==> src/rtl/counter_pkg.sv <==
// Shared types and constants for the counter report path: FSM states,
// ASCII frame characters and frame lengths.
package counter_pkg;

    typedef enum logic [1:0] {
        IDLE,
        CONV,
        SEND
    } report_state_t;

    localparam logic [7:0] CH_U     = 8'h55;
    localparam logic [7:0] CH_D     = 8'h44;
    localparam logic [7:0] CH_COLON = 8'h3A;
    localparam logic [7:0] CH_ZERO  = 8'h30;
    localparam logic [7:0] CH_CR    = 8'h0D;
    localparam logic [7:0] CH_LF    = 8'h0A;

    localparam int FRAME_LEN_EOL   = 8;
    localparam int FRAME_LEN_NOEOL = 6;

    localparam int BIN_W      = 14;
    localparam int BCD_W      = 16;
    localparam int CONV_STEPS = 14;

endpackage

==> src/rtl/bin2bcd_seq.sv <==
// Sequential double-dabble: loads the binary value on start, performs one
// add-3/shift step per cycle and pulses done with the final four BCD digits.
module bin2bcd_seq
    import counter_pkg::*;
(
    input  logic             clk,
    input  logic             rst,
    input  logic             start,
    input  logic [BIN_W-1:0] bin,
    output logic [BCD_W-1:0] bcd,
    output logic             done
);

    localparam int SR_W = BCD_W + BIN_W;

    logic [SR_W-1:0] sr_q;
    logic [3:0]      steps_q;

    function automatic logic [SR_W-1:0] dabble_step(input logic [SR_W-1:0] sr);
        logic [SR_W-1:0] t;
        t = sr;
        for (int n = 0; n < BCD_W / 4; n++) begin
            if (t[BIN_W + 4*n +: 4] >= 4'd5)
                t[BIN_W + 4*n +: 4] = t[BIN_W + 4*n +: 4] + 4'd3;
        end
        return {t[SR_W-2:0], 1'b0};
    endfunction

    always_ff @(posedge clk or negedge rst) begin
        if (!rst) begin
            sr_q    <= '0;
            steps_q <= '0;
            done    <= 1'b0;
        end else begin
            done <= 1'b0;
            if (start) begin
                sr_q    <= {{BCD_W{1'b0}}, bin};
                steps_q <= 4'(CONV_STEPS);
            end else if (steps_q != 4'd0) begin
                sr_q    <= dabble_step(sr_q);
                steps_q <= steps_q - 4'd1;
                done    <= (steps_q == 4'd1);
            end
        end
    end

    assign bcd = sr_q[SR_W-1 -: BCD_W];

endmodule

==> src/rtl/counter_report_tx.sv <==
// Turns a counter snapshot into an ASCII report frame ("U:0123\r\n") and
// pushes it byte by byte into the UART TX FIFO under push/full handshake.
module counter_report_tx
    import counter_pkg::*;
#(
    parameter int CNT_W   = 14,
    parameter int MAX_CNT = 9999,
    parameter bit EOL_EN  = 1'b1
)(
    input  logic             clk,
    input  logic             rst,
    input  logic [CNT_W-1:0] count,
    input  logic             mode,
    input  logic             report_req,
    input  logic             fifo_full,
    output logic             push,
    output logic [7:0]       wdata,
    output logic             busy
);

    localparam int         FRAME_LEN = EOL_EN ? FRAME_LEN_EOL : FRAME_LEN_NOEOL;
    localparam logic [2:0] LAST_IDX  = 3'(FRAME_LEN - 1);

    report_state_t    state_q, state_d;
    logic             pending_q;
    logic             mode_q;
    logic [2:0]       idx_q;
    logic             accept;
    logic [BCD_W-1:0] bcd;
    logic             conv_done;

    function automatic logic [BIN_W-1:0] sat_count(input logic [CNT_W-1:0] v);
        if (v > CNT_W'(MAX_CNT))
            return BIN_W'(MAX_CNT);
        return BIN_W'(v);
    endfunction

    function automatic logic [7:0] frame_byte(input logic [2:0]       idx,
                                              input logic             m,
                                              input logic [BCD_W-1:0] digits);
        logic [7:0] b;
        case (idx)
            3'd0:    b = m ? CH_D : CH_U;
            3'd1:    b = CH_COLON;
            3'd2:    b = CH_ZERO + {4'd0, digits[15:12]};
            3'd3:    b = CH_ZERO + {4'd0, digits[11:8]};
            3'd4:    b = CH_ZERO + {4'd0, digits[7:4]};
            3'd5:    b = CH_ZERO + {4'd0, digits[3:0]};
            3'd6:    b = CH_CR;
            default: b = CH_LF;
        endcase
        return b;
    endfunction

    // The converter's shift register holds the clamped count snapshot.
    bin2bcd_seq u_bin2bcd (
        .clk   (clk),
        .rst   (rst),
        .start (accept),
        .bin   (sat_count(count)),
        .bcd   (bcd),
        .done  (conv_done)
    );

    always_comb begin
        state_d = state_q;
        accept  = (state_q == IDLE) && (report_req || pending_q);
        push    = (state_q == SEND) && !fifo_full;
        busy    = (state_q != IDLE);
        case (state_q)
            IDLE:    if (accept) state_d = CONV;
            CONV:    if (conv_done) state_d = SEND;
            SEND:    if (push && idx_q == LAST_IDX) state_d = IDLE;
            default: state_d = IDLE;
        endcase
    end

    always_ff @(posedge clk or negedge rst) begin
        if (!rst) begin
            state_q   <= IDLE;
            pending_q <= 1'b0;
            mode_q    <= 1'b0;
            idx_q     <= '0;
            wdata     <= 8'h00;
        end else begin
            state_q <= state_d;
            // A request that is not accepted this edge (busy) is held one deep.
            if (accept)
                pending_q <= 1'b0;
            else if (report_req)
                pending_q <= 1'b1;
            if (accept)
                mode_q <= mode;
            if (state_q == CONV && conv_done) begin
                idx_q <= '0;
                wdata <= frame_byte(3'd0, mode_q, bcd);
            end else if (push && idx_q != LAST_IDX) begin
                idx_q <= idx_q + 3'd1;
                wdata <= frame_byte(idx_q + 3'd1, mode_q, bcd);
            end
        end
    end

endmodule

==> config.mk <==
export PLATFORM = ihp-sg13g2
export DESIGN_NAME = counter_report_tx
export DESIGN_NICKNAME = d
export VERILOG_FILES = /design/src/rtl/counter_pkg.sv /design/src/rtl/bin2bcd_seq.sv /design/src/rtl/counter_report_tx.sv
export SDC_FILE = /design/constraint.sdc
export NUM_CORES = 1
export LEC_CHECK = 0
export BUFFER_PORTS_ARGS = -buffer_cell sg13g2_buf_2
export CAP_MARGIN = 20
export CORE_MARGIN = 30
export CORE_UTILIZATION = 35
export DETAILED_ROUTE_END_ITERATION = 8
export GPL_ROUTABILITY_DRIVEN = 0
export SLEW_MARGIN = 10
export SYNTH_ARGS = -nofsm -noshare
export SYNTH_HDL_FRONTEND = slang
export SYNTH_SLANG_ARGS = --single-unit
==> constraint.sdc <==
create_clock -name clk -period 1.6 [get_ports clk]
set_input_delay 0.32 -clock clk [delete_from_list [all_inputs] [get_ports clk]]
set_output_delay 0.32 -clock clk [all_outputs]
set_load 0.05 [all_outputs]
==> results of run 1 <==
[path summary, 6_finish.rpt]
path / start / to / slack (ns)
worst min-delay path: count[3] / u_bin2bcd.sr_q[3] / 0.25
worst min register to register: wdata[3] / wdata[3] / 0.29
min in group asynchronous: rst / u_bin2bcd.sr_q[4] / 0.32
worst max-delay path: state_q[1] / push / 0.27
max in group asynchronous: rst / idx_q[2] / 0.85
worst max register to register: u_bin2bcd.steps_q[0] / u_bin2bcd.sr_q[15] / 0.35
[per-layer routing]
layer   global-route usage (%)  up-vias
Metal1                       -     1180
Metal3                    5.71       41
Metal5                       0        -
Metal4                       0        2
Metal2                    9.04      942
[flip-flops by register name, summed over array words and instances, names as in the netlist]
signal,cells
idx_q,3
u_bin2bcd.done,1
u_bin2bcd.sr_q,30
wdata,7
u_bin2bcd.steps_q,4
pending_q,1
mode_q,1
state_q,2
[worst max-delay path, cell delays in order (launching register included)]
cell and delay, ns:
dfrbpq_1 0.23, nor2b_1 0.16, nand2_1 0.14, inv_1 0.09, buf_2 0.16
[cells by family after synthesis]
kind of cell | count (synthesis) | synth area share, %
AO/OA/AOI/OAI | 88 | 18.5
XOR/XNOR | 4 | 1.20
buffers and inverters | 44 | 8.09
flip-flops | 49 | 49.6
multiplexers | 9 | 3.52
other | 1 | 0.150
AND/OR/NAND/NOR | 104 | 19.0
[area by class of cell]
class	instances	area share, %
Timing Repair Buffer	57	8.98
Sequential cell	49	45.9
Clock inverter	7	0.728
Multi-Input combinational cell	205	39.1
Clock buffer	9	2.50
Tie cell	1	0.139
Inverter	26	2.71
[stage by stage]
step / worst slack [ns] / power (W) / hold slack (ns) / util, % / cells
after global routing: 0.192 / 0.00496 / 0.223 / 38.1 / 354
after global placement: 0.396 / 0.00417 / 0.280 / 36.9 / 338
final: 0.266 / 0.00468 / 0.250 / 38.1 / 354
after detailed placement: 0.357 / 0.00421 / 0.281 / 36.9 / 338
after CTS: 0.262 / 0.00472 / 0.236 / 38.1 / 354
after floorplan: 0.554 / 0.00387 / 0.272 / - / 299
[cells in the final DEF, fill, tap and decap left out, types with 2 or more instances in the layout]
master	n
dfrbpq_1	49
o21ai_1	38
inv_1	33
buf_1	29
buf_2	27
a21oi_1	24
nand2_1	20
nor2_1	18
nand3_1	17
a221oi_1	11
a22oi_1	10
buf_4	10
and2_1	9
nand2b_1	9
or2_1	7
nor2b_1	6
nor3_1	5
a21o_1	5
mux2_1	5
mux2_2	4
nor4_1	3
xnor2_1	3
nand3b_1	2
nand2_2	2
[where the power goes]
| group | total (W) | internal (W) | switching (W) |
|---|---|---|---|
| Clock | 0.000493 | 0.000220 | 0.000272 |
| Sequential | 0.00272 | 0.00239 | 0.000325 |
| Combinational | 0.00147 | 0.000654 | 0.000814 |
| Total | 0.00468 | 0.00327 | 0.00141 |
==> results.sh, run 1 <==
export IMPL_status="complete, no violations"
export IMPL_seqCellArea_um2=2400
export IMPL_ys_seq_area_share_pct=49.6
export IMPL_endpoint_kind="primary output"
export IMPL_min_path_cells=3
export IMPL_firstDrtPassIters=4
export IMPL_cp_max_fo=5
export IMPL_synth_area_leaders="dfrbpq_1 (50%), o21ai_1 (7.1%), a21oi_1 (4.5%), a221oi_1 (3.3%), nand3_1 (3.2%)"
export IMPL_clkLatencyLatePin_ns=0.23
export IMPL_drc=0
export IMPL_drv_fanout=0
export IMPL_dp_final_hpwl_mm=6.44
export IMPL_final_area_um2=5230
export IMPL_holdBufCountCts=0
export IMPL_clk_pin_slew_worst_paths_ns=0.05
export IMPL_tapCellCount=0
export IMPL_slew_headroom_pct=84.3
export IMPL_cts_sinks=49
export IMPL_rows=31
export IMPL_postSynthAreaPerCell_um2=16.2
export IMPL_die_h_um=178
export IMPL_cts_tree="built"
export IMPL_start_util_pct=35.3
export IMPL_clockBufferDepth=2
export IMPL_syn_nets=318
export IMPL_drt_metal2_wl_mm=4.48
export IMPL_layout_drive_gt1_share_pct=13.0
export IMPL_grt_pass1_wl_mm=13.0
export IMPL_path_class="register to primary output"
export IMPL_drt_iter0_drc=121
export IMPL_cts_buffers=9
export IMPL_grt_pass1_vias=2127
export IMPL_rr_worst_depth=5
export IMPL_crit_required_ns=1.28
export IMPL_skew_ns=0.00407
export IMPL_wl_per_cell_um=23.5
export IMPL_cts_htree_levels=3
export IMPL_grt_max_degree=9
export IMPL_finalWorstPathRequiredPeriod_ns=1.33
export IMPL_viasPerCell=6.12
export IMPL_synth_main_ff_cell="dfrbpq_1"
export IMPL_tns_ns=0
export IMPL_yosys_area_top_type="dfrbpq_1"
export IMPL_multi_input_area_um2=2040
export IMPL_netlist_instances=299
export IMPL_diodes=0
export IMPL_cts_root_buf="buf_4"
export IMPL_dr_wl_metal3_mm=3.63
export IMPL_tightest_slew_ns=0.395
export IMPL_fin_crit_sh_pct=83.4
export IMPL_port_buffer_count=27
export IMPL_leakagePower_nw=551
export IMPL_max_freq_ghz=0.750
export IMPL_wl_mm=8.30
export IMPL_synthTopCellsByCount="dfrbpq_1 (49), o21ai_1 (38), inv_1 (26)"
export IMPL_grtUsageTotal_pct=3.60
export IMPL_netlist_cell_type_count=33
export IMPL_placed_cell_area_um2=5060
export IMPL_yosysWarnings=1
export IMPL_cap_violations=0
export IMPL_route_metal4_wl_um=174
export IMPL_io_pins=29
export IMPL_synth_most_common_cell="dfrbpq_1"
export IMPL_start_kind="register"
export IMPL_slew_viol_final=0
export IMPL_fill_cells=882
export IMPL_dieArea_um2=31600
export IMPL_postCtsSetupBuffers=0
export IMPL_ys_ff_latch=49
export IMPL_grt_ovfl_total=0
export IMPL_grt_setup_unrepaired="no"
export IMPL_setup_viol=0
export IMPL_ir_worst_vdd_mv=10.9
export IMPL_hold_path_class="input port to register"
export IMPL_antenna_found_initial=0
export IMPL_fp_dieW_um=178
export IMPL_cts_resized_gates=0
export IMPL_synth_top_area_share_pct=49.6
export IMPL_top_layer="Metal5"
export IMPL_timing_final_hold_violations=0
export IMPL_nets=368
export IMPL_ant_nets=0
export IMPL_syn_cell_area_um2=4840
export IMPL_power_density_nw_per_um2=894
export IMPL_area_growth_pct=8.02
export IMPL_crit_arrival_ns=1.01
export IMPL_vias=2165
export IMPL_coreArea_um2=13700
(Power assumes the default switching activity.)
==> run 2, diff against run 1 <==
--- a/config.mk
+++ b/config.mk
@@ -5,6 +5,7 @@
 export SDC_FILE = /design/constraint.sdc
 export NUM_CORES = 1
 export LEC_CHECK = 0
+export ABC_AREA = 1
 export BUFFER_PORTS_ARGS = -buffer_cell sg13g2_buf_2
 export CAP_MARGIN = 20
 export CORE_MARGIN = 30
==> constraint.sdc (replaced) <==
create_clock -name clk -period 1.3 [get_ports clk]
set_input_delay 0.26 -clock clk [delete_from_list [all_inputs] [get_ports clk]]
set_output_delay 0.26 -clock clk [all_outputs]
set_load 0.05 [all_outputs]
==> run 2 against run 1 <==
Compared with the run above: sequential share of layout area rose by 0.35 points; count of clock-buffer cells in the layout did not move; cell area fell by 0.76%; global-route usage rose by 0.14 points; routed wire length fell by 0.89%; non-clock buffer count fell by 7; hold slack got worse by 0.034 ns; setup slack got worse by 0.11 ns; first-iteration DRC count fell by 42%; core utilization rose by 1.6 points; die area fell by 2.2%; synthesized cell count rose by 11%; critical endpoint is now u_bin2bcd.sr_q[11].
==> results.sh, run 2 <==
export IMPL_layout_drive_gt1_share_pct=12.9
export IMPL_grt_pass1_wl_mm=13.3
export IMPL_hold_path_class="input port to register"
export IMPL_dieArea_um2=30900
export IMPL_port_buffer_count=27
export IMPL_setup_viol=0
export IMPL_leakagePower_nw=508
export IMPL_grtUsageTotal_pct=3.74
export IMPL_synth_area_leaders="dfrbpq_1 (51%), nand2_1 (16%), o21ai_1 (5.4%), nand3_1 (5.2%), a21oi_1 (3.7%)"
export IMPL_final_common_cell="nand2_1"
export IMPL_crit_required_ns=1.41
export IMPL_vias=2194
export IMPL_ys_seq_area_share_pct=51.2
export IMPL_cts_sinks=49
export IMPL_antenna_found_initial=0
export IMPL_fin_crit_sh_pct=87.8
export IMPL_reg2reg_from="state_q[0]"
export IMPL_slew_viol_final=0
export IMPL_holdBufCountCts=0
export IMPL_rows=30
export IMPL_largest_reg_flops=30
export IMPL_path_class="register to register"
export IMPL_drt_iter0_drc=70
export IMPL_cts_htree_levels=3
export IMPL_power_density_nw_per_um2=1050
export IMPL_io_pins=29
export IMPL_start_util_pct=35.9
export IMPL_yosys_area_top_type="dfrbpq_1"
export IMPL_crit_path_cell_trace="nor2_1 > o21ai_1 > inv_2 > buf_1 > buf_1 > nand3_1 > nand3_1"
export IMPL_cap_violations=0
export IMPL_largest_register="u_bin2bcd.sr_q"
export IMPL_netlist_cell_type_count=23
export IMPL_wl_mm=8.23
export IMPL_slowest_delay_ns=0.22
export IMPL_grt_pass1_vias=2307
export IMPL_clkLatencyLatePin_ns=0.23
export IMPL_die_h_um=176
export IMPL_tapCellCount=0
export IMPL_ant_nets=0
export IMPL_ys_ff_latch=49
export IMPL_grt_setup_unrepaired="no"
export IMPL_skew_ns=0.00384
export IMPL_synthTopCellsByCount="nand2_1 (104), dfrbpq_1 (49), inv_1 (31)"
export IMPL_crit_arrival_ns=1.26
export IMPL_start_kind="register"
export IMPL_cp_max_fo=8
export IMPL_firstDrtPassIters=4
export IMPL_area_growth_pct=10.8
export IMPL_viasPerCell=5.65
export IMPL_synth_most_common_cell="nand2_1"
export IMPL_grt_max_degree=9
export IMPL_ir_worst_vdd_mv=12.9
export IMPL_cts_root_buf="buf_4"
export IMPL_cts_buffers=9
export IMPL_tightest_slew_ns=0.228
export IMPL_status="complete, no violations"
export IMPL_timing_final_hold_violations=0
export IMPL_tns_ns=0
export IMPL_dp_final_hpwl_mm=6.41
export IMPL_clk_pin_slew_worst_paths_ns=0.05
export IMPL_clockBufferDepth=2
export IMPL_top_regs="u_bin2bcd.sr_q x30, wdata x7, u_bin2bcd.steps_q x4"
export IMPL_layout_setup_ws_ns=0.158
export IMPL_postSynthAreaPerCell_um2=14.2
export IMPL_place_ws_ns=0.0840
export IMPL_yosysWarnings=1
export IMPL_drc=0
export IMPL_reg2reg_to="u_bin2bcd.sr_q[11]"
export IMPL_synth_top_area_share_pct=51.2
export IMPL_max_freq_ghz=0.876
export IMPL_grt_ovfl_total=0
export IMPL_postCtsSetupBuffers=0
export IMPL_cts_resized_gates=0
export IMPL_finalWorstPathRequiredPeriod_ns=1.14
export IMPL_startpoint="state_q[0]"
export IMPL_diodes=0
export IMPL_rr_worst_depth=7
export IMPL_slew_headroom_pct=90.9
export IMPL_cp_endpoint="u_bin2bcd.sr_q[11]"
export IMPL_r2r_setup_slack_ns=0.16
export IMPL_syn_cell_area_um2=4680
export IMPL_synth_main_ff_cell="dfrbpq_1"
export IMPL_netlist_instances=331
export IMPL_drv_fanout=0
export IMPL_cp_slowest_cell="dfrbpq_1"
export IMPL_fp_dieW_um=176
export IMPL_nets=402
export IMPL_wl_per_cell_um=21.2
export IMPL_endpoint_kind="register"
export IMPL_cts_tree="built"
export IMPL_syn_nets=350
export IMPL_coreArea_um2=13100
export IMPL_final_cell_mix="nand2_1 (104), dfrbpq_1 (49), inv_1 (38)"
run 2: cell families (layout without fill, tap and decap cells):
family / Yosys count / after routing / share of synthesized area (%)
xor+xnor: 4 / 4 / 1.24
compound gates: 53 / 53 / 10.7
buf+inv: 45 / 102 / 6.35
mux: 1 / 1 / 0.387
simple gates: 178 / 178 / 29.9
flops: 49 / 49 / 51.2
other cells: 1 / 1 / 0.155
run 2: cell type report:
| type | instances | area, um^2 |
|---|---|---|
| clock buffers | 9 | 131 |
| clock inverters | 7 | 38.1 |
| fillers | 840 | 7870 |
| inverters | 36 | 209 |
| multi-input cells | 236 | 1980 |
| flip-flops and latches | 49 | 2400 |
| tie cells | 1 | 7.26 |
| repair buffers | 50 | 426 |
run 2: through the flow:
| stage | std cells | hold slack [ns] | power (W) | area, um^2 | utilization, % |
|---|---|---|---|---|---|
| floorplan | 331 | 0.258 | 0.00440 | 4680 | - |
| global placement | 372 | 0.271 | 0.00481 | 5020 | 38.4 |
| detailed placement | 372 | 0.273 | 0.00486 | 5020 | 38.4 |
| CTS | 388 | 0.202 | 0.00548 | 5190 | 39.7 |
| global route | 388 | 0.192 | 0.00578 | 5190 | 39.7 |
| finish | 388 | 0.216 | 0.00543 | 5190 | 39.7 |
run 2: power by group:
group          switching (W)  internal [W]  total, W
logic               0.000972      0.000633   0.00161
registers           0.000287       0.00293   0.00322
clock network       0.000341      0.000271  0.000613
run 2: routing by layer:
metal	wire length (um)	up-vias	track usage (%)
Metal5	0	-	0
Metal4	110	0	0.0433
Metal1	-	1204	-
Metal3	3760	25	6.34
Metal2	4360	965	8.85
run 2: worst min-delay path by stage:
stage               slack (ns)  cells past startpoint                  from             end
finish                    0.22                      3            report_req       pending_q
detailed placement        0.27                      1        u_bin2bcd.done      state_q[0]
CTS                       0.20                      3            report_req       pending_q
global route              0.19                      2                  mode          mode_q
global placement          0.27                      1        u_bin2bcd.done      state_q[0]
floorplan                 0.26                      1  u_bin2bcd.steps_q[3]  u_bin2bcd.done
run 2: worst max-delay path, delay by kind of cell (launching register included):
kind	cells	cell delay, ns
compound gates	1	0.15
buf+inv	3	0.36
flops	1	0.22
simple gates	3	0.29
==> run 3, diff against run 2 <==
--- a/config.mk
+++ b/config.mk
@@ -12,6 +12,7 @@
 export CORE_UTILIZATION = 35
 export DETAILED_ROUTE_END_ITERATION = 8
 export GPL_ROUTABILITY_DRIVEN = 0
+export PLACE_DENSITY = 0.52
 export SLEW_MARGIN = 10
 export SYNTH_ARGS = -nofsm -noshare
 export SYNTH_HDL_FRONTEND = slang
==> run 3 against run 2 <==
Compared with the run above: final cell count up 0.26%; setup slack better by 0.0055 ns; via count down 1.6%; hold slack worse by 0.0075 ns; sequential share of layout area down 0.37 points; register-to-register slack about the same; critical endpoint is now u_bin2bcd.sr_q[29]; largest power group unchanged.
==> results.sh, run 3 (synthesis results as in run 2) <==
export IMPL_status="complete, no violations"
export IMPL_finalWorstPathRequiredPeriod_ns=1.14
export IMPL_setup_viol=0
export IMPL_rows=30
export IMPL_area_growth_pct=11.7
export IMPL_cp_slowest_cell="dfrbpq_1"
export IMPL_grt_max_degree=9
export IMPL_grt_pass1_wl_mm=13.6
export IMPL_largest_register="u_bin2bcd.sr_q"
export IMPL_cts_tree="built"
export IMPL_place_ws_ns=0.0754
export IMPL_path_class="register to register"
export IMPL_cap_violations=0
export IMPL_ir_worst_vdd_mv=19.2
export IMPL_crit_arrival_ns=1.24
export IMPL_wl_per_cell_um=21.2
export IMPL_io_pins=29
export IMPL_endpoint_kind="register"
export IMPL_reg2reg_to="u_bin2bcd.sr_q[29]"
export IMPL_slowest_delay_ns=0.23
export IMPL_crit_required_ns=1.40
export IMPL_whs_endpoint="pending_q"
export IMPL_fp_dieW_um=176
export IMPL_cts_sinks=49
export IMPL_port_buffer_count=27
export IMPL_layout_setup_ws_ns=0.164
export IMPL_clkLatencyLatePin_ns=0.23
export IMPL_final_common_cell="nand2_1"
export IMPL_dp_final_hpwl_mm=6.56
export IMPL_slew_headroom_pct=90.6
export IMPL_reg2reg_from="state_q[0]"
export IMPL_nets=403
export IMPL_cts_htree_levels=3
export IMPL_top_regs="u_bin2bcd.sr_q x30, wdata x7, u_bin2bcd.steps_q x4"
export IMPL_final_cell_mix="nand2_1 (104), dfrbpq_1 (49), inv_1 (38)"
export IMPL_slew_viol_final=0
export IMPL_fill_cells=860
export IMPL_r2r_setup_slack_ns=0.16
export IMPL_grt_pass1_vias=2266
export IMPL_timing_final_hold_violations=0
export IMPL_holdBufCountCts=0
export IMPL_grt_ovfl_total=0
export IMPL_min_from="report_req"
export IMPL_clk_pin_slew_worst_paths_ns=0.05
export IMPL_cts_root_buf="buf_4"
export IMPL_diodes=0
export IMPL_tightest_slew_ns=0.235
export IMPL_clockBufferDepth=2
export IMPL_start_kind="register"
export IMPL_final_cells=389
export IMPL_drt_iter0_drc=97
export IMPL_cts_buffers=9
export IMPL_firstDrtPassIters=4
export IMPL_path_buf_inv=3
export IMPL_largest_reg_flops=30
export IMPL_grtUsageTotal_pct=3.79
export IMPL_crit_path_cell_trace="nor2_1 > o21ai_1 > buf_4 > inv_2 > nor2_2 > buf_1 > nand3_1 > o21ai_1"
export IMPL_viasPerCell=5.55
export IMPL_fin_crit_sh_pct=87.4
export IMPL_rr_worst_depth=8
export IMPL_ant_nets=0
export IMPL_hold_path_class="input port to register"
export IMPL_coreArea_um2=13100
export IMPL_crit_path_frequent_cell="o21ai_1"
export IMPL_grt_setup_unrepaired="no"
export IMPL_power_density_nw_per_um2=1040
export IMPL_die_h_um=176
export IMPL_vias=2159
export IMPL_leakagePower_nw=503
export IMPL_min_path_cells=3
export IMPL_tns_ns=0
export IMPL_drc=0
export IMPL_wl_mm=8.24
export IMPL_dieArea_um2=30900
export IMPL_antenna_found_initial=0
export IMPL_layout_drive_gt1_share_pct=13.6
export IMPL_drv_fanout=0
export IMPL_start_util_pct=35.9
export IMPL_max_freq_ghz=0.880
export IMPL_place_inst=372
export IMPL_finalPower_w=0.00545
export IMPL_skew_ns=0.00503
export IMPL_cp_max_fo=8
export IMPL_critPathTopFamily="buffers and inverters"
export IMPL_tapCellCount=0
## run 3: changes by cell type in the layout (fill, tap and decap cells not counted)
cell,delta
buf_8,+2
buf_2,+1
buf_1,-2
## run 3: stage by stage
step	instance area, um^2	hold slack, ns	utilization (%)
after global placement	5050	0.270	38.6
after CTS	5220	0.197	39.9
after global routing	5230	0.198	40.1
after floorplan	4680	0.258	-
final	5230	0.208	40.1
after detailed placement	5050	0.277	38.6
## run 3: what timing repair did
| action | 4_1_cts | 5_1_grt |
|---|---|---|
| setup endpoints to repair | 0 | 4 |
| resized for setup | 0 | 1 |
| setup buffers | 0 | 1 |
## run 3: how the worst max path moves through the flow
stage,from,to,cells past startpoint
after floorplan,fifo_full,wdata[3],6
after global placement,state_q[0],u_bin2bcd.sr_q[12],7
after detailed placement,report_req,u_bin2bcd.sr_q[18],7
after CTS,state_q[0],u_bin2bcd.sr_q[12],7
after global routing,state_q[0],u_bin2bcd.sr_q[11],8
final,state_q[0],u_bin2bcd.sr_q[29],8
## run 3: worst reg2reg max path, delay by kind of cell, from the launching register on
kind            cells  stage delay [ns]
flops               1             0.23
simple gates        3             0.31
buf+inv             3             0.35
compound gates      2             0.11
## run 3: report_power, final
group	switching [W]	internal (W)
logic	0.000972	0.000658
registers	0.000280	0.00293
clock network	0.000345	0.000271
total	0.00160	0.00386
## run 3: metal layers
| metal | vias to the layer above | wire length, um | global-route usage [%] |
|---|---|---|---|
| Metal3 | 15 | 3760 | 6.30 |
| Metal2 | 938 | 4380 | 9.17 |
| Metal1 | 1206 | - | - |
| Metal5 | - | 0 | 0 |
| Metal4 | 0 | 100 | 0 |
## run 3: cell type report
cell class	count	area [um^2]	share of cell area (%)
Inverter	36	209	3.99
Clock buffer	9	131	2.50
Timing Repair Buffer	51	468	8.95
Clock inverter	7	38.1	0.728
Multi-Input combinational cell	236	1980	37.8
Tie cell	1	7.26	0.139
Sequential cell	49	2400	45.9
